This run uses the IHP SG13G2 PDK with a modified .lib file. The gates' delay, capacitance and power values were changed, so the results differ from those of the original IHP SG13G2. The other PDK files (.lef, .gds, wire RC) are unchanged.

<file path="src/rtl/tdm_demuxer16_if.sv">
// Serial slot stream in, rebuilt parallel frame and status out.
interface tdm_demuxer16_if #(
  parameter int unsigned N = 16
);
  localparam int unsigned SEL_W = $clog2(N);

  logic             in_bit;
  logic             in_valid;
  logic             sof;
  logic [N-1:0]     out;
  logic             out_valid;
  logic [SEL_W-1:0] sel;
  logic             frame_err;

  modport master (
    output in_bit, in_valid, sof,
    input  out, out_valid, sel, frame_err
  );

  modport slave (
    input  in_bit, in_valid, sof,
    output out, out_valid, sel, frame_err
  );
endinterface

</file>
<file path="src/rtl/tdm_demuxer16.sv">
// TDM demuxer: collects N serial slot bits into a parallel word.
// Slot k lands in out[k]; bad framing is flagged and the partial frame dropped.
module tdm_demuxer16 #(
  parameter int unsigned N = 16
) (
  input logic             clk,
  input logic             rst,
  tdm_demuxer16_if.slave  bus
);
  localparam int unsigned SEL_W = $clog2(N);

  typedef enum logic {
    IDLE = 1'b0,
    RECV = 1'b1
  } state_t;

  state_t           state_q, state_d;
  logic [SEL_W-1:0] slot_q, slot_d;
  logic [N-1:0]     shadow_q, shadow_d;
  logic [N-1:0]     out_q, out_d;
  logic             out_valid_q, out_valid_d;
  logic             frame_err_q, frame_err_d;

  // State and datapath registers; reset discards any frame in progress.
  always_ff @(posedge clk) begin
    if (rst) begin
      state_q     <= IDLE;
      slot_q      <= '0;
      shadow_q    <= '0;
      out_q       <= '0;
      out_valid_q <= 1'b0;
      frame_err_q <= 1'b0;
    end else begin
      state_q     <= state_d;
      slot_q      <= slot_d;
      shadow_q    <= shadow_d;
      out_q       <= out_d;
      out_valid_q <= out_valid_d;
      frame_err_q <= frame_err_d;
    end
  end

  // Next-state and slot capture; pulses default low so they last one cycle.
  always_comb begin
    state_d     = state_q;
    slot_d      = slot_q;
    shadow_d    = shadow_q;
    out_d       = out_q;
    out_valid_d = 1'b0;
    frame_err_d = 1'b0;

    unique case (state_q)
      IDLE: begin
        if (bus.in_valid) begin
          if (bus.sof) begin
            shadow_d[0] = bus.in_bit;
            slot_d      = SEL_W'(1);
            state_d     = RECV;
          end else begin
            frame_err_d = 1'b1;
          end
        end
      end
      RECV: begin
        if (bus.in_valid) begin
          if (bus.sof) begin
            // Premature start: drop partial frame, this beat is the new slot 0.
            frame_err_d = 1'b1;
            shadow_d[0] = bus.in_bit;
            slot_d      = SEL_W'(1);
          end else begin
            shadow_d[slot_q] = bus.in_bit;
            if (slot_q == SEL_W'(N - 1)) begin
              out_d          = shadow_q;
              out_d[N-1]     = bus.in_bit;
              out_valid_d    = 1'b1;
              slot_d         = '0;
              state_d        = IDLE;
            end else begin
              slot_d = slot_q + SEL_W'(1);
            end
          end
        end
      end
      default: state_d = IDLE;
    endcase
  end

  assign bus.out       = out_q;
  assign bus.out_valid = out_valid_q;
  assign bus.sel       = slot_q;
  assign bus.frame_err = frame_err_q;
endmodule

</file>
<file path="src/flat_wrapper.sv">
// flat-port wrapper written by rule: the top's interface ports become plain ports
module tdm_demuxer16_flat 
#(
  parameter int unsigned N = 16
)
  (clk, rst, bus_in_bit, bus_in_valid, bus_sof, bus_out, bus_out_valid, bus_sel, bus_frame_err);
  tdm_demuxer16_if #(.N(N)) bus_i ();
  input logic clk;
  input logic rst;
  input wire logic [$bits(bus_i.in_bit)-1:0] bus_in_bit;
  input wire logic [$bits(bus_i.in_valid)-1:0] bus_in_valid;
  input wire logic [$bits(bus_i.sof)-1:0] bus_sof;
  output wire logic [$bits(bus_i.out)-1:0] bus_out;
  output wire logic [$bits(bus_i.out_valid)-1:0] bus_out_valid;
  output wire logic [$bits(bus_i.sel)-1:0] bus_sel;
  output wire logic [$bits(bus_i.frame_err)-1:0] bus_frame_err;
  assign bus_i.in_bit = bus_in_bit;
  assign bus_i.in_valid = bus_in_valid;
  assign bus_i.sof = bus_sof;
  assign bus_out = bus_i.out;
  assign bus_out_valid = bus_i.out_valid;
  assign bus_sel = bus_i.sel;
  assign bus_frame_err = bus_i.frame_err;
  tdm_demuxer16 #(.N(N)) u_core (.clk(clk), .rst(rst), .bus(bus_i));
endmodule
</file>
<file path="config.mk">
export PLATFORM = ihp-sg13g2
export DESIGN_NAME = tdm_demuxer16_flat
export DESIGN_NICKNAME = d
export VERILOG_FILES = /design/src/rtl/tdm_demuxer16_if.sv /design/src/rtl/tdm_demuxer16.sv /design/src/flat_wrapper.sv
export SDC_FILE = /design/constraint.sdc
export NUM_CORES = 1
export LEC_CHECK = 0
export CAP_MARGIN = 20
export CELL_PAD_IN_SITES_DETAIL_PLACEMENT = 0
export CELL_PAD_IN_SITES_GLOBAL_PLACEMENT = 1
export CORE_MARGIN = 25
export CORE_UTILIZATION = 45
export DETAILED_ROUTE_END_ITERATION = 8
export DONT_BUFFER_PORTS = 1
export GPL_TIMING_DRIVEN = 0
export LIB_FILES = /design/modified/sg13g2_stdcell_typ_1p20V_25C.lib
export PLACE_DENSITY = 0.86
export SYNTH_ARGS = -nofsm -noshare
export SYNTH_HDL_FRONTEND = slang
export SYNTH_SLANG_ARGS = --single-unit
export TNS_END_PERCENT = 20
</file>
<file path="constraint.sdc">
create_clock -name clk -period 1.5 [get_ports clk]
set_input_delay 0.15 -clock clk [delete_from_list [all_inputs] [get_ports clk]]
set_output_delay 0.15 -clock clk [all_outputs]
set_load 0.02 [all_outputs]
</file>
<file path="ihp-sg13g2_excerpts/config.mk">
# Excerpt of ihp-sg13g2/config.mk
# The design's config.mk overrides what is set with ?=.
export DONT_USE_CELLS += \
sg13g2_lgcp_1 \
sg13g2_sighold \
sg13g2_slgcp_1 \
sg13g2_dfrbp_2
export IO_PLACER_V ?= Metal2
export IO_PLACER_H ?= Metal3
export MIN_ROUTING_LAYER    ?= Metal2
export MAX_ROUTING_LAYER    ?= Metal5
</file>
<file path="ihp-sg13g2_excerpts/tech.lef">
# Excerpt of ihp-sg13g2/lef/sg13g2_tech.lef
LAYER Metal2
  TYPE ROUTING ;
  DIRECTION VERTICAL ;
  PITCH 0.48 ;
  WIDTH 0.20 ;
END Metal2
LAYER Metal3
  TYPE ROUTING ;
  DIRECTION HORIZONTAL ;
  PITCH 0.42 ;
  WIDTH 0.20 ;
END Metal3
LAYER Metal4
  TYPE ROUTING ;
  DIRECTION VERTICAL ;
  PITCH 0.48 ;
  WIDTH 0.20 ;
END Metal4
LAYER Metal5
  TYPE ROUTING ;
  DIRECTION HORIZONTAL ;
  PITCH 0.42 ;
  WIDTH 0.20 ;
END Metal5
# Excerpt of ihp-sg13g2/lef/sg13g2_stdcell.lef
SITE CoreSite
  CLASS CORE ;
  SIZE 0.48 BY 3.78 ;
END CoreSite
</file>
<file path="ihp-sg13g2_excerpts/setRC.tcl">
# Excerpt of ihp-sg13g2/setRC.tcl
# Resistance in kohm and capacitance in pF, per um of wire. Final timing uses extracted values instead.
set_layer_rc -layer Metal2 -resistance 2.53519E-03 -capacitance 1.69121E-04
set_layer_rc -layer Metal3 -resistance 1.54329E-03 -capacitance 1.82832E-04
set_layer_rc -layer Metal4 -resistance 6.31424E-04 -capacitance 1.66454E-04
set_layer_rc -layer Metal5 -resistance 6.84051E-04 -capacitance 8.57431E-05
set_wire_rc -signal -resistance 2.07259E-03 -capacitance 1.73072E-04
set_wire_rc -clock -resistance 2.48603E-03 -capacitance 1.44812E-04
</file>
<file path="ihp-sg13g2_excerpts/modified/cells.lib">
/* modified .lib (not the original values) */
/* An excerpt, not the whole library; the values are the modified ones that the flow read. Cells:
   for some kinds of gate, the type with the most instances after synthesis of the first run. It
   also covers part of the worst setup path after layout of the first run. Some of that path's arcs
   have their delay table, with only the index points near the path's slews and loads. Where several
   tables fit an arc's edges, the slowest sets its delay; tables that set no delay on this path are
   left out. The other tables are samples, cut to their first index points. Other cells, attributes
   and tables are omitted. */
/* /design/modified/sg13g2_stdcell_typ_1p20V_25C.lib (modified) */
library (sg13g2_stdcell_typ_1p20V_25C) {
  delay_model : table_lookup;
  capacitive_load_unit (1,pf);
  leakage_power_unit : "1pW";
  time_unit : "1ns";
  voltage_unit : "1V";
  input_threshold_pct_fall : 50;
  input_threshold_pct_rise : 50;
  nom_voltage : 1.2;
  output_threshold_pct_fall : 50;
  output_threshold_pct_rise : 50;
  slew_lower_threshold_pct_fall : 20;
  slew_lower_threshold_pct_rise : 20;
  slew_upper_threshold_pct_fall : 80;
  slew_upper_threshold_pct_rise : 80;
  power_lut_template (POWER_7x7ds1) {
    variable_1 : input_transition_time;
    variable_2 : total_output_net_capacitance;
  }
  lu_table_template (TIMING_DELAY_7x7ds1) {
    variable_1 : input_net_transition;
    variable_2 : total_output_net_capacitance;
  }
  power_lut_template (passive_POWER_7x1ds1) {
    variable_1 : input_transition_time;
  }
  cell (sg13g2_a21oi_1) {
    area : 9.072;
    cell_leakage_power : 165.992;
    pin (Y) {
      direction : "output";
      function : "!((A1*A2)+B1)";
      timing () {
        related_pin : "A1";
        timing_sense : negative_unate;
        timing_type : combinational;
        cell_rise (TIMING_DELAY_7x7ds1) {
          index_1 ("0.0186, 0.0966, 0.174");
          index_2 ("0.001, 0.0234");
          values ( \
            "0.0497248, 0.189425", \
            "0.0770067, 0.223832", \
            "0.0919408, 0.252759" \
          );
        }
      }
    }
    pin (A1) {
      direction : "input";
      capacitance : 0.00247141;
      rise_capacitance : 0.00244845;
      fall_capacitance : 0.00249437;
    }
    pin (A2) {
      direction : "input";
      capacitance : 0.00250058;
      rise_capacitance : 0.00253857;
      fall_capacitance : 0.00246259;
    }
    pin (B1) {
      direction : "input";
      capacitance : 0.0023602;
      rise_capacitance : 0.00241802;
      fall_capacitance : 0.00230239;
    }
  }
  cell (sg13g2_and4_1) {
    area : 14.5152;
    cell_leakage_power : 226.344;
    pin (X) {
      direction : "output";
      function : "(A*B*C*D)";
      timing () {
        related_pin : "A";
        timing_sense : positive_unate;
        timing_type : combinational;
        cell_rise (TIMING_DELAY_7x7ds1) {
          index_1 ("0.0186, 0.0966");
          index_2 ("0.001, 0.0234, 0.039");
          values ( \
            "0.121748, 0.210416, 0.259173", \
            "0.15393, 0.243332, 0.292003" \
          );
        }
      }
    }
    pin (A) {
      direction : "input";
      capacitance : 0.00196691;
      rise_capacitance : 0.00195581;
      fall_capacitance : 0.00197801;
    }
    pin (B) {
      direction : "input";
      capacitance : 0.00207151;
      rise_capacitance : 0.00210012;
      fall_capacitance : 0.00204289;
    }
    pin (C) {
      direction : "input";
      capacitance : 0.00206769;
      rise_capacitance : 0.00210403;
      fall_capacitance : 0.00203135;
    }
    pin (D) {
      direction : "input";
      capacitance : 0.00207429;
      rise_capacitance : 0.00211847;
      fall_capacitance : 0.00203011;
    }
  }
  cell (sg13g2_buf_1) {
    area : 7.2576;
    cell_leakage_power : 124.658;
    pin (X) {
      direction : "output";
      function : "A";
    }
    pin (A) {
      direction : "input";
      capacitance : 0.00215022;
      rise_capacitance : 0.00217809;
      fall_capacitance : 0.00212235;
    }
  }
  cell (sg13g2_buf_8) {
    area : 23.5872;
    pin (X) {
      direction : "output";
      function : "A";
      timing () {
        related_pin : "A";
        timing_sense : positive_unate;
        timing_type : combinational;
        cell_rise (TIMING_DELAY_7x7ds1) {
          index_1 ("0.0186, 0.0966, 0.174");
          index_2 ("0.001, 0.1872, 0.312");
          values ( \
            "0.0759837, 0.175047, 0.234706", \
            "0.127403, 0.228065, 0.287522", \
            "0.160855, 0.264188, 0.323517" \
          );
        }
      }
    }
    pin (A) {
      direction : "input";
      capacitance : 0.00813749;
      rise_capacitance : 0.00827341;
      fall_capacitance : 0.00800158;
    }
  }
  cell (sg13g2_dfrbpq_1) {
    area : 48.9888;
    cell_leakage_power : 403.308;
    pin (Q) {
      direction : "output";
      function : "IQ";
    }
    pin (CLK) {
      direction : "input";
      capacitance : 0.00279738;
      rise_capacitance : 0.00299904;
      fall_capacitance : 0.0025621;
      internal_power () {
        rise_power (passive_POWER_7x1ds1) {
          index_1 ("0.0186, 0.0966, 0.174");
          values ( \
            "0.0106049, 0.0102341, 0.0102594" \
          );
        }
      }
    }
    pin (D) {
      direction : "input";
      capacitance : 0.00143382;
      rise_capacitance : 0.00142363;
      fall_capacitance : 0.00144402;
    }
    pin (RESET_B) {
      direction : "input";
      capacitance : 0.00513753;
      rise_capacitance : 0.00514756;
      fall_capacitance : 0.00512916;
    }
    ff (IQ,IQN) {
      clear : "RESET_B'";
      clocked_on : "CLK";
      next_state : "D";
    }
  }
  cell (sg13g2_dfrbpq_2) {
    area : 50.8032;
    pin (Q) {
      direction : "output";
      function : "IQ";
      timing () {
        related_pin : "CLK";
        timing_sense : non_unate;
        timing_type : rising_edge;
        cell_rise (TIMING_DELAY_7x7ds1) {
          index_1 ("0.0186, 0.0966");
          index_2 ("0.001, 0.0468, 0.078");
          values ( \
            "0.246194, 0.35169, 0.415722", \
            "0.301391, 0.406874, 0.470857" \
          );
        }
      }
    }
    pin (CLK) {
      direction : "input";
      capacitance : 0.00280685;
      rise_capacitance : 0.00300886;
      fall_capacitance : 0.00257117;
    }
    pin (D) {
      direction : "input";
      capacitance : 0.00143751;
      rise_capacitance : 0.00142746;
      fall_capacitance : 0.00144757;
    }
    pin (RESET_B) {
      direction : "input";
      capacitance : 0.00518203;
      rise_capacitance : 0.00519249;
      fall_capacitance : 0.00517331;
    }
    ff (IQ,IQN) {
      clear : "RESET_B'";
      clocked_on : "CLK";
      next_state : "D";
    }
  }
  cell (sg13g2_inv_1) {
    area : 5.4432;
    cell_leakage_power : 80.0141;
    pin (Y) {
      direction : "output";
      function : "!(A)";
    }
    pin (A) {
      direction : "input";
      capacitance : 0.00263805;
      rise_capacitance : 0.00268566;
      fall_capacitance : 0.00259045;
    }
  }
  cell (sg13g2_inv_16) {
    area : 34.4736;
    pin (Y) {
      direction : "output";
      function : "!(A)";
      timing () {
        related_pin : "A";
        timing_sense : negative_unate;
        timing_type : combinational;
        cell_fall (TIMING_DELAY_7x7ds1) {
          index_1 ("0.0186, 0.0966");
          index_2 ("0.001, 0.3744");
          values ( \
            "0.0264775, 0.106172", \
            "0.0484897, 0.169641" \
          );
        }
      }
    }
    pin (A) {
      direction : "input";
      capacitance : 0.0400574;
      rise_capacitance : 0.0407693;
      fall_capacitance : 0.0393453;
    }
  }
  cell (sg13g2_mux2_1) {
    area : 18.144;
    cell_leakage_power : 261.119;
    pin (X) {
      direction : "output";
      function : "(!S*A0)+(S*A1)";
      timing () {
        related_pin : "S";
        timing_sense : negative_unate;
        timing_type : combinational;
        when : "(A0 * !A1)";
        cell_rise (TIMING_DELAY_7x7ds1) {
          index_1 ("0.0186, 0.0966");
          index_2 ("0.001, 0.0234");
          values ( \
            "0.127118, 0.203284", \
            "0.163749, 0.24003" \
          );
        }
      }
      internal_power () {
        related_pin : "S";
        rise_power (POWER_7x7ds1) {
          index_1 ("0.0186, 0.0966, 0.174");
          index_2 ("0.001, 0.0234");
          values ( \
            "0.00780602, 0.00813334", \
            "0.00772747, 0.00803819", \
            "0.00770064, 0.00795047" \
          );
        }
      }
    }
    pin (A0) {
      direction : "input";
      capacitance : 0.0025303;
      rise_capacitance : 0.00256894;
      fall_capacitance : 0.00249165;
    }
    pin (A1) {
      direction : "input";
      capacitance : 0.002625;
      rise_capacitance : 0.00266348;
      fall_capacitance : 0.00258651;
    }
    pin (S) {
      direction : "input";
      capacitance : 0.00459578;
      rise_capacitance : 0.0046379;
      fall_capacitance : 0.00455367;
    }
  }
  cell (sg13g2_nand2b_1) {
    area : 9.072;
    cell_leakage_power : 100.322;
    pin (Y) {
      direction : "output";
      function : "!(!A_N*B)";
      timing () {
        related_pin : "A_N";
        timing_sense : positive_unate;
        timing_type : combinational;
        cell_rise (TIMING_DELAY_7x7ds1) {
          index_1 ("0.0186, 0.0966, 0.174");
          index_2 ("0.001, 0.0234, 0.039");
          values ( \
            "0.0739677, 0.166939, 0.228739", \
            "0.121326, 0.215109, 0.277174", \
            "0.151194, 0.245835, 0.307802" \
          );
        }
      }
    }
    pin (A_N) {
      direction : "input";
      capacitance : 0.00233187;
      rise_capacitance : 0.00236298;
      fall_capacitance : 0.00230075;
    }
    pin (B) {
      direction : "input";
      capacitance : 0.00314638;
      rise_capacitance : 0.00326946;
      fall_capacitance : 0.00302332;
    }
  }
  cell (sg13g2_nor2b_1) {
    area : 9.072;
    cell_leakage_power : 140.679;
    pin (Y) {
      direction : "output";
      function : "!(A+!B_N)";
      timing () {
        related_pin : "A";
        timing_sense : negative_unate;
        timing_type : combinational;
        cell_rise (TIMING_DELAY_7x7ds1) {
          index_1 ("0.0186, 0.0966, 0.174");
          index_2 ("0.001, 0.0234, 0.039");
          values ( \
            "0.0448589, 0.213472, 0.327985", \
            "0.0739827, 0.258267, 0.372927", \
            "0.0896827, 0.300739, 0.417206" \
          );
        }
      }
      internal_power () {
        related_pin : "B_N";
        rise_power (POWER_7x7ds1) {
          index_1 ("0.0186, 0.0966");
          index_2 ("0.001, 0.0234");
          values ( \
            "0.00366731, 0.00380789", \
            "0.00358357, 0.00376351" \
          );
        }
      }
    }
    pin (A) {
      direction : "input";
      capacitance : 0.0026019;
      rise_capacitance : 0.00266767;
      fall_capacitance : 0.00253613;
    }
    pin (B_N) {
      direction : "input";
      capacitance : 0.00201668;
      rise_capacitance : 0.00204356;
      fall_capacitance : 0.00198981;
    }
  }
  cell (sg13g2_o21ai_1) {
    area : 9.072;
    cell_leakage_power : 144.37;
    pin (Y) {
      direction : "output";
      function : "!((A1+A2)*B1)";
      timing () {
        related_pin : "A1";
        timing_sense : negative_unate;
        timing_type : combinational;
        cell_rise (TIMING_DELAY_7x7ds1) {
          index_1 ("0.0186, 0.0966");
          index_2 ("0.001, 0.0234");
          values ( \
            "0.10962, 0.366748", \
            "0.156371, 0.419892" \
          );
        }
      }
    }
    pin (A1) {
      direction : "input";
      capacitance : 0.00330412;
      rise_capacitance : 0.0033949;
      fall_capacitance : 0.00321334;
    }
    pin (A2) {
      direction : "input";
      capacitance : 0.00327379;
      rise_capacitance : 0.00345699;
      fall_capacitance : 0.00309059;
    }
    pin (B1) {
      direction : "input";
      capacitance : 0.00314544;
      rise_capacitance : 0.00323363;
      fall_capacitance : 0.00305725;
    }
  }
  cell (sg13g2_or4_1) {
    area : 14.5152;
    cell_leakage_power : 145.208;
    pin (X) {
      direction : "output";
      function : "(A+B+C+D)";
      timing () {
        related_pin : "B";
        timing_sense : positive_unate;
        timing_type : combinational;
        cell_fall (TIMING_DELAY_7x7ds1) {
          index_1 ("0.0186, 0.0966");
          index_2 ("0.001, 0.0234, 0.039");
          values ( \
            "0.230283, 0.340688, 0.393059", \
            "0.263971, 0.374575, 0.427176" \
          );
        }
      }
    }
    pin (A) {
      direction : "input";
      capacitance : 0.00261373;
      rise_capacitance : 0.00262703;
      fall_capacitance : 0.00260043;
    }
    pin (B) {
      direction : "input";
      capacitance : 0.00252212;
      rise_capacitance : 0.00255757;
      fall_capacitance : 0.00248668;
    }
    pin (C) {
      direction : "input";
      capacitance : 0.00248903;
      rise_capacitance : 0.00254052;
      fall_capacitance : 0.00243755;
    }
    pin (D) {
      direction : "input";
      capacitance : 0.00240611;
      rise_capacitance : 0.00251144;
      fall_capacitance : 0.00230079;
    }
  }
  cell (sg13g2_tiehi) {
    area : 7.2576;
    cell_leakage_power : 47.0335;
    pin (L_HI) {
      direction : "output";
      function : "1";
    }
  }
  cell (sg13g2_xor2_1) {
    area : 14.5152;
    cell_leakage_power : 179.272;
    pin (X) {
      direction : "output";
      function : "(A^B)";
      timing () {
        related_pin : "A";
        timing_sense : non_unate;
        timing_type : combinational;
        cell_rise (TIMING_DELAY_7x7ds1) {
          index_1 ("0.0186, 0.0966");
          index_2 ("0.001, 0.0234, 0.039");
          values ( \
            "0.0616625, 0.2002, 0.295085", \
            "0.0917066, 0.234955, 0.330148" \
          );
        }
      }
    }
    pin (A) {
      direction : "input";
      capacitance : 0.00660706;
      rise_capacitance : 0.0066857;
      fall_capacitance : 0.00652841;
    }
    pin (B) {
      direction : "input";
      capacitance : 0.00590595;
      rise_capacitance : 0.00599929;
      fall_capacitance : 0.00581262;
    }
  }
}
</file>
The following results are with the modified .lib, not the original.
# The excerpt's cells in the synthesized netlist of the first run
[synth_cells_by_type]
columns = ["cell", "n", "area_um2"]
rows = [
  ["dfrbpq_1", 38, 1861.6],
  ["nor2b_1", 32, 290.3],
  ["mux2_1", 30, 544.3],
  ["buf_1", 7, 50.8],
  ["inv_1", 7, 38.1],
  ["a21oi_1", 5, 45.4],
  ["nand2b_1", 5, 45.4],
  ["buf_8", 4, 94.3],
  ["or4_1", 4, 58.1],
  ["o21ai_1", 3, 27.2],
  ["and4_1", 1, 14.5],
  ["xor2_1", 1, 14.5],
  ["tiehi", 1, 7.3],
  ["types not in the excerpt (15)", 34, 381.0],
  ["total", 172, 3472.8],
]

# Worst setup path after layout of the first run, arc by arc
# Loads are pin plus wire capacitance. Wire resistance can move a delay away from a plain table lookup.
[layout_launch]
path_type = "reg-to-reg"
launch_clock_arrival_ns = 0.3204
[layout_arcs]
columns = ["cell", "pins", "edge_in_out", "wire_delay_in_ns", "input_slew_ns", "load_cap_pF", "cell_delay_ns"]
rows = [
  ["dfrbpq_2", "CLK to Q", "rise to rise", 0.0000, 0.0583, 0.0317, 0.3448],
  ["buf_8", "A to X", "rise to rise", 0.0001, 0.1103, 0.0236, 0.1456],
  ["buf_16", "A to X", "rise to rise", 0.0002, 0.0394, 0.0623, 0.1059],
  ["inv_16", "A to Y", "rise to fall", 0.0012, 0.0399, 0.0137, 0.0356],
  ["or4_1", "B to X", "fall to fall", 0.0000, 0.0196, 0.0154, 0.3012],
  ["buf_8", "A to X", "fall to fall", 0.0003, 0.1049, 0.0199, 0.1491],
  ["buf_16", "A to X", "fall to fall", 0.0001, 0.0351, 0.0306, 0.1036],
  ["buf_16", "A to X", "fall to fall", 0.0007, 0.0300, 0.0482, 0.1044],
  ["mux2_1", "S to X", "fall to rise", 0.0014, 0.0338, 0.0043, 0.1454],
]
[layout_path_end]
t_arrival_ns = 1.7600
t_required_ns = 1.6483
setup_slack_ns = -0.1117

The following results are with the modified .lib, not the original.
==> run metrics, run 1 <==
status=finished with violations; failing checks=negative setup slack; worst reg2reg path depth=8; hold-fix buffers at CTS=0; Final min period=1610 ps; WP depth=8; Cells after Synth=172; wire length per cell=24.1 µm; Metal3 GRT Util=7.12%; Total Die Area=19000 µm²; Die Ht=138 µm; sequential share of the synthesized area=53.6%; max-fanout violation count=0; Final Util=60.2%; HPWL Detailed=4170 µm; CP peak stage delay=340 ps; H-tree levels=3; fin. max-slew vios=0; NetSw=0.000280 W; drt first pass iters=4; clock tree buffer depth=2; Metal4 Resource Use GR=0%; Power Density=419 nW/µm²; fin cells=242; RR Startpoint=u_core.bus.sel[2]$_SDFFE_PP0P_; Netlist cell types=28; Port Buffers=0; Worst EP required=1650 ps; P&R area growth vs syn=26.0%; Clk pwr share=23.7%; ys flop type=dfrbpq_1; register bit total from synthesis=38; die width=138 µm; ANT cells=0; Tap Cells=0; crit path launch=u_core.bus.sel[2]$_SDFFE_PP0P_; combinational fraction of design power=4.3%; CTS Sinks=38; CTS tree=done; Top Family by Delay on Critical Path=buffers and inverters; vias=1282; worst skew pair latency=320 ps; worst reg-to-reg setup slack=-110 ps; clock-pin transition on the worst setup and hold timing paths=60 ps; Sw Ratio=15.3%; 1st-iter DRT viols=42; relative slew slack=86.4%; Final Skew=6.24 ps; Hold/Removal Path Class=in -> reg; Worst Path Max Fanout=8; gr usage total=4.31%; crit path to=u_core.bus.out[9]$_SDFFE_PP0P_; starting density of the core=47.8%; drt total wl=5830 µm; Crit-path slowest cell=dfrbpq_2; final hold slack=69.2 ps; min setup slack post-route=-112 ps; # rows=22; most used cell, CP=buf_16; Core Area=7260 µm²; vias in the first global route=1338; Placer Congestion=0.462; leakage=177 nW; Most Crowded Layer GR=Metal2; grt ovf=0; Fill cells=377; final net count=247; Arrival @ worst endpoint=1760 ps; post-route ant nets=0; Seq pwr share=71.9%; worst slack, placed=-1010 ps; DR vias/cell=5.30; pin count of the biggest net entering global routing=10; global-route wire length before repair=8900 µm; mapped cell area=3470 µm²; kind of critical path=reg -> reg; Critical R2R Capture=u_core.bus.out[9]$_SDFFE_PP0P_; worst-path cell chain=buf_8 -> buf_16 -> inv_16 -> or4_1 -> buf_8 -> buf_16 -> buf_16 -> mux2_1; maximum clock frequency=620 MHz; Total Power=0.00184 W; Hold Vio Cnt, Final=0; # DRC=0; max-cap viol count=0; Power Internal=0.00156 W; root buf cell=buf_4; antenna violations before repair=0; Slew @ Worst Pin=341 ps; buffer and inverter count on the worst path=6; num ports=27; YS warnings=1; Peak VDD IR=3270 µV; RSZ-0062 raised after global routing=yes; critical path startpoint category=flip-flop; cts bufs inserted=9; GR Util Metal2=10.5%; fin crit share=107%; share of layout cells above drive strength 1=16.9%; CP endpoint kind=flip-flop; final setup violation count=17; Avg Inst Size Synth=20.2 µm²; DP Cell Count=221
-- what timing repair did --
action / in CTS / in global routing
gates cloned: 0 / 0
pin swaps: 1 / 3
setup buffers: 7 / 5
setup endpoints to repair: 33 / 33
resized for setup: 29 / 18
-- cell type report --
cell class | instances | area [µm²] | share of cell area, %
buffer | 12 | 221 | 5.06
clock buffer | 9 | 131 | 2.99
clock inverter | 2 | 10.9 | 0.249
inverter | 7 | 68.9 | 1.58
multi-input combinational | 112 | 1440 | 32.8
sequential | 38 | 1870 | 42.7
tie | 38 | 276 | 6.30
timing repair buffer | 24 | 363 | 8.29
-- cells in the final DEF (no fill, tap or decap), types with 2 or more instances in the layout --
cell and count:
a21oi_1 5, buf_1 20, buf_16 5, buf_2 2
buf_4 11, buf_8 7, dfrbpq_1 34, dfrbpq_2 4
inv_1 7, mux2_1 30, nand2_1 3, nand2b_1 4
nand3_1 3, nand3b_1 2, nor2b_1 32, nor3_1 2
nor3_2 3, nor4_1 5, nor4_2 5, o21ai_1 3
or4_1 4, tiehi 38
-- how the worst min path moves through the flow --
| stage | startpoint | to | slack, ps | cells after the start |
|---|---|---|---|---|
| after CTS | rst | u_core.bus.out[0]$_SDFFE_PP0P_ | 60 | 2 |
| after floorplan | rst | u_core.bus.out[0]$_SDFFE_PP0P_ | 370 | 2 |
| final | rst | u_core.bus.out[0]$_SDFFE_PP0P_ | 70 | 2 |
| after global placement | rst | u_core.bus.out[0]$_SDFFE_PP0P_ | 390 | 2 |
| after detailed placement | rst | u_core.bus.out[0]$_SDFFE_PP0P_ | 400 | 2 |
| after global routing | rst | u_core.bus.out[0]$_SDFFE_PP0P_ | 40 | 2 |
-- Yosys cell counts (2+ instances only) --
master,n,area share (%)
a21oi_1,5,1.3
buf_1,7,1.5
buf_8,4,2.7
dfrbpq_1,38,54
inv_1,7,1.1
mux2_1,30,16
nand2_1,4,0.84
nand2b_1,5,1.3
nand3_1,3,0.78
nand3b_1,2,0.73
nor2b_1,32,8.4
nor3_1,5,1.3
nor4_1,10,3.1
o21ai_1,3,0.78
or4_1,4,1.7
-- logic make-up after synthesis --
logic type                count (synthesis)  share of synthesized area (%)
and+or+nand+nor                          71                           20.0
DFF                                      38                           53.6
xor gates and xnor gates                  1                          0.418
muxes                                    30                           15.7
buffers and inverters                    21                           7.26
other                                     1                          0.209
AOI/OAI and AO/OA                        10                           2.87
-- sequential cells by signal, summed over array words and instances (netlist names) --
name                  flops
u_core.bus.out           16
u_core.state_q            1
u_core.shadow_q          15
u_core.bus.out_valid      1
u_core.bus.sel            4
u_core.bus.frame_err      1
-- power groups by stage --
stage / clock [W] / combinational, W / sequential, W
3_5_place_dp: 0 / 0.0000690 / 0.00134
5_1_grt: 0.000502 / 0.0000892 / 0.00132
2_1_floorplan: 0 / 0.0000499 / 0.00134
3_3_place_gp: 0 / 0.0000595 / 0.00135
6_report: 0.000435 / 0.0000797 / 0.00132
4_1_cts: 0.000456 / 0.0000752 / 0.00132
-- per-stage QoR --
stage          setup TNS, ps  cell area (µm²)
6_report               -1430             4380
5_1_grt                -3020             4380
4_1_cts                -3790             4190
3_3_place_gp           -3190             3760
2_1_floorplan              0             3760
3_5_place_dp          -15770             3840
-- metal layers --
metal / up-vias / wire length, µm
Metal3: 9 / 2610
Metal4: 0 / 19
Metal1: 723 / -
Metal2: 550 / 3200
Metal5: - / 0
No activity file was read; power rests on OpenSTA's default activity.
==> run 2: changes to the inputs <==
PLACE_DENSITY = not set   (was 0.86)
PLACE_DENSITY_LB_ADDON = 0.1   (was not set)
The following results are with the modified .lib, not the original.
==> run 2 against run 1 <==
Effect of this change:
- setup slack worse by 34 ps
- hold slack better by 2.6 ps
- global-route usage hardly changed
- the run still ends with negative setup slack unresolved
- count of clock-buffer cells in the layout stayed put
- utilization is 0.92 points higher
- first-iteration DRC count is 19% higher
- wire length is 2.7% higher
- sequential share of layout area is 0.60 points lower
- cell count is 0.83% higher
- clock skew is 0.85 ps higher
==> run metrics, run 2 (synthesis gave the netlist of run 1 again) <==
Core Area=7260 µm² (unchanged); Seq pwr share=71.9% (about the same); leakage=175 nW (-0.68%); failing checks=negative setup slack; Tap Cells=0 (unchanged); DRT Metal2 WL=3220 µm (+0.56%); Setup TNS Final=-2020 ps (-590 ps); antenna violations before repair=0 (unchanged); combinational fraction of design power=4.4% (about the same); global-route wire length before repair=9020 µm (+1.4%); vias in the first global route=1368 (+2.2%); starting density of the core=47.8% (unchanged); Final Util=61.2% (+0.92 points); clock-pin transition on the worst setup and hold timing paths=60 ps (about the same); maximum clock frequency=608 MHz (-2.1%); Arrival @ worst endpoint=1790 ps (+30 ps); P&R area growth vs syn=28.0%; Fill cells=365 (-3.2%); Port Buffers=0 (unchanged); worst slack, placed=-1060 ps (-52.6 ps); status=finished with violations; wire length per cell=24.5 µm (+1.9%); relative slew slack=85.6% (-0.85 points); Final min period=1650 ps (+34.3 ps); H-tree levels=3 (unchanged); drt first pass iters=4 (unchanged); die width=138 µm (unchanged); Final Skew=7.09 ps (+0.851 ps); Worst Path Max Fanout=8 (unchanged); worst skew pair latency=320 ps (about the same); Hold/Removal Path Class=in -> reg; Total Die Area=19000 µm² (unchanged); gr usage total=4.28% (-0.036 points); Sw Ratio=15.4% (+0.086 points); Worst EP required=1640 ps (about the same); DR vias/cell=5.41 (+2.0%); CP endpoint kind=flip-flop; clock tree buffer depth=2 (unchanged); num ports=27 (unchanged); min setup slack post-route=-146 ps (-34.3 ps); highest metal used=Metal4; kind of critical path=reg -> reg; fin crit share=110% (+2.3 points); Routed Metal3 length=2690 µm (+3.2%); root buf cell=buf_4; CTS Sinks=38 (unchanged); max-cap viol count=0 (unchanged); NetSw=0.000282 W (+0.79%); Power Internal=0.00156 W (+0.12%); RSZ-0062 raised after global routing=yes; Die Ht=138 µm (unchanged); post-route ant nets=0 (unchanged); max-fanout violation count=0 (unchanged); pin count of the biggest net entering global routing=10 (unchanged); vias=1319 (+2.9%); WL Metal4=78 µm (+310%); Peak VDD IR=3780 µV (+16%); ANT cells=0 (unchanged); Placer Congestion=0.466 (+0.95%); Power Density=414 nW/µm² (-1.3%); CTS tree=done; HPWL Detailed=4350 µm (+4.3%); Slew @ Worst Pin=362 ps (+21.4 ps); # rows=22 (unchanged); leading cell types in the layout, fill and taps excluded=tiehi (38), dfrbpq_1 (33), nor2b_1 (32), mux2_1 (30), buf_1 (21); max reg flops=16 (unchanged); share of layout cells above drive strength 1=18.9% (+1.9 points); Clk pwr share=23.7% (about the same); Hold Vio Cnt, Final=0 (unchanged); hold-fix buffers at CTS=0 (unchanged); critical path startpoint category=flip-flop; # DRC=0 (unchanged); final setup violation count=17 (unchanged); commonest non-fill, non-tap cell in the layout=tiehi; final net count=249 (+0.81%); 1st-iter DRT viols=50 (+19%); drt total wl=5990 µm (+2.7%); grt ovf=0 (unchanged); cts bufs inserted=9 (unchanged); fin. max-slew vios=0 (unchanged)
-- run 2: critical path: stages, from the launching register on --
cell and delay (ps):
dfrbpq_2 370, buf_8 160, nand2_2 90, or4_1 340, buf_8 150, buf_16 100
buf_16 100, mux2_1 150
-- run 2: routing by layer --
layer | vias to the layer above | track usage [%]
Metal5 | - | 0
Metal1 | 725 | -
Metal3 | 16 | 7.11
Metal2 | 578 | 10.3
Metal4 | 0 | 0
-- run 2: layout make-up --
| cell class | count | area, µm² | share of cell area (%) |
|---|---|---|---|
| sequential | 38 | 1870 | 42.1 |
| multi-input combinational | 112 | 1470 | 33.0 |
| timing repair buffer | 26 | 385 | 8.66 |
| tie | 38 | 276 | 6.21 |
| buffer | 12 | 236 | 5.31 |
| clock buffer | 9 | 131 | 2.94 |
| inverter | 7 | 68.9 | 1.55 |
| clock inverter | 2 | 10.9 | 0.245 |
-- run 2: timing repair --
item                                    4_1_cts  5_1_grt
endpoints found under the setup margin       33       33
setup buffers                                 6        8
resized for setup                            30       21
pin swaps                                     1        4
cloned                                        0        0
-- run 2: worst paths after layout --
path / startpoint / end / slack (ps) / depth (start not counted)
min: rst / u_core.bus.out[0]$_SDFFE_PP0P_ / 70 / 2
max reg2reg: u_core.bus.sel[0]$_SDFFE_PP0P_ / u_core.bus.out[15]$_SDFFE_PP0P_ / -150 / 7
max: u_core.bus.sel[0]$_SDFFE_PP0P_ / u_core.bus.out[15]$_SDFFE_PP0P_ / -150 / 7
min reg2reg: u_core.shadow_q[5]$_SDFFE_PP0P_ / u_core.shadow_q[5]$_SDFFE_PP0P_ / 520 / 2
-- run 2: stage by stage --
step | std cells | area, µm² | hold slack, ps | power [W]
2_1_floorplan | 209 | 3760 | 368 | 0.00139
3_3_place_gp | 209 | 3760 | 394 | 0.00140
3_5_place_dp | 221 | 3840 | 409 | 0.00141
4_1_cts | 237 | 4200 | 72.3 | 0.00185
5_1_grt | 244 | 4440 | 64.8 | 0.00190
6_report | 244 | 4440 | 71.7 | 0.00184
-- run 2: power by group through the flow --
stage | clock network (W) | registers (W) | logic (W)
after floorplan | 0 | 0.00134 | 0.0000499
after global routing | 0.000490 | 0.00132 | 0.0000914
final | 0.000435 | 0.00132 | 0.0000814
after CTS | 0.000449 | 0.00132 | 0.0000742
after global placement | 0 | 0.00135 | 0.0000595
after detailed placement | 0 | 0.00134 | 0.0000677
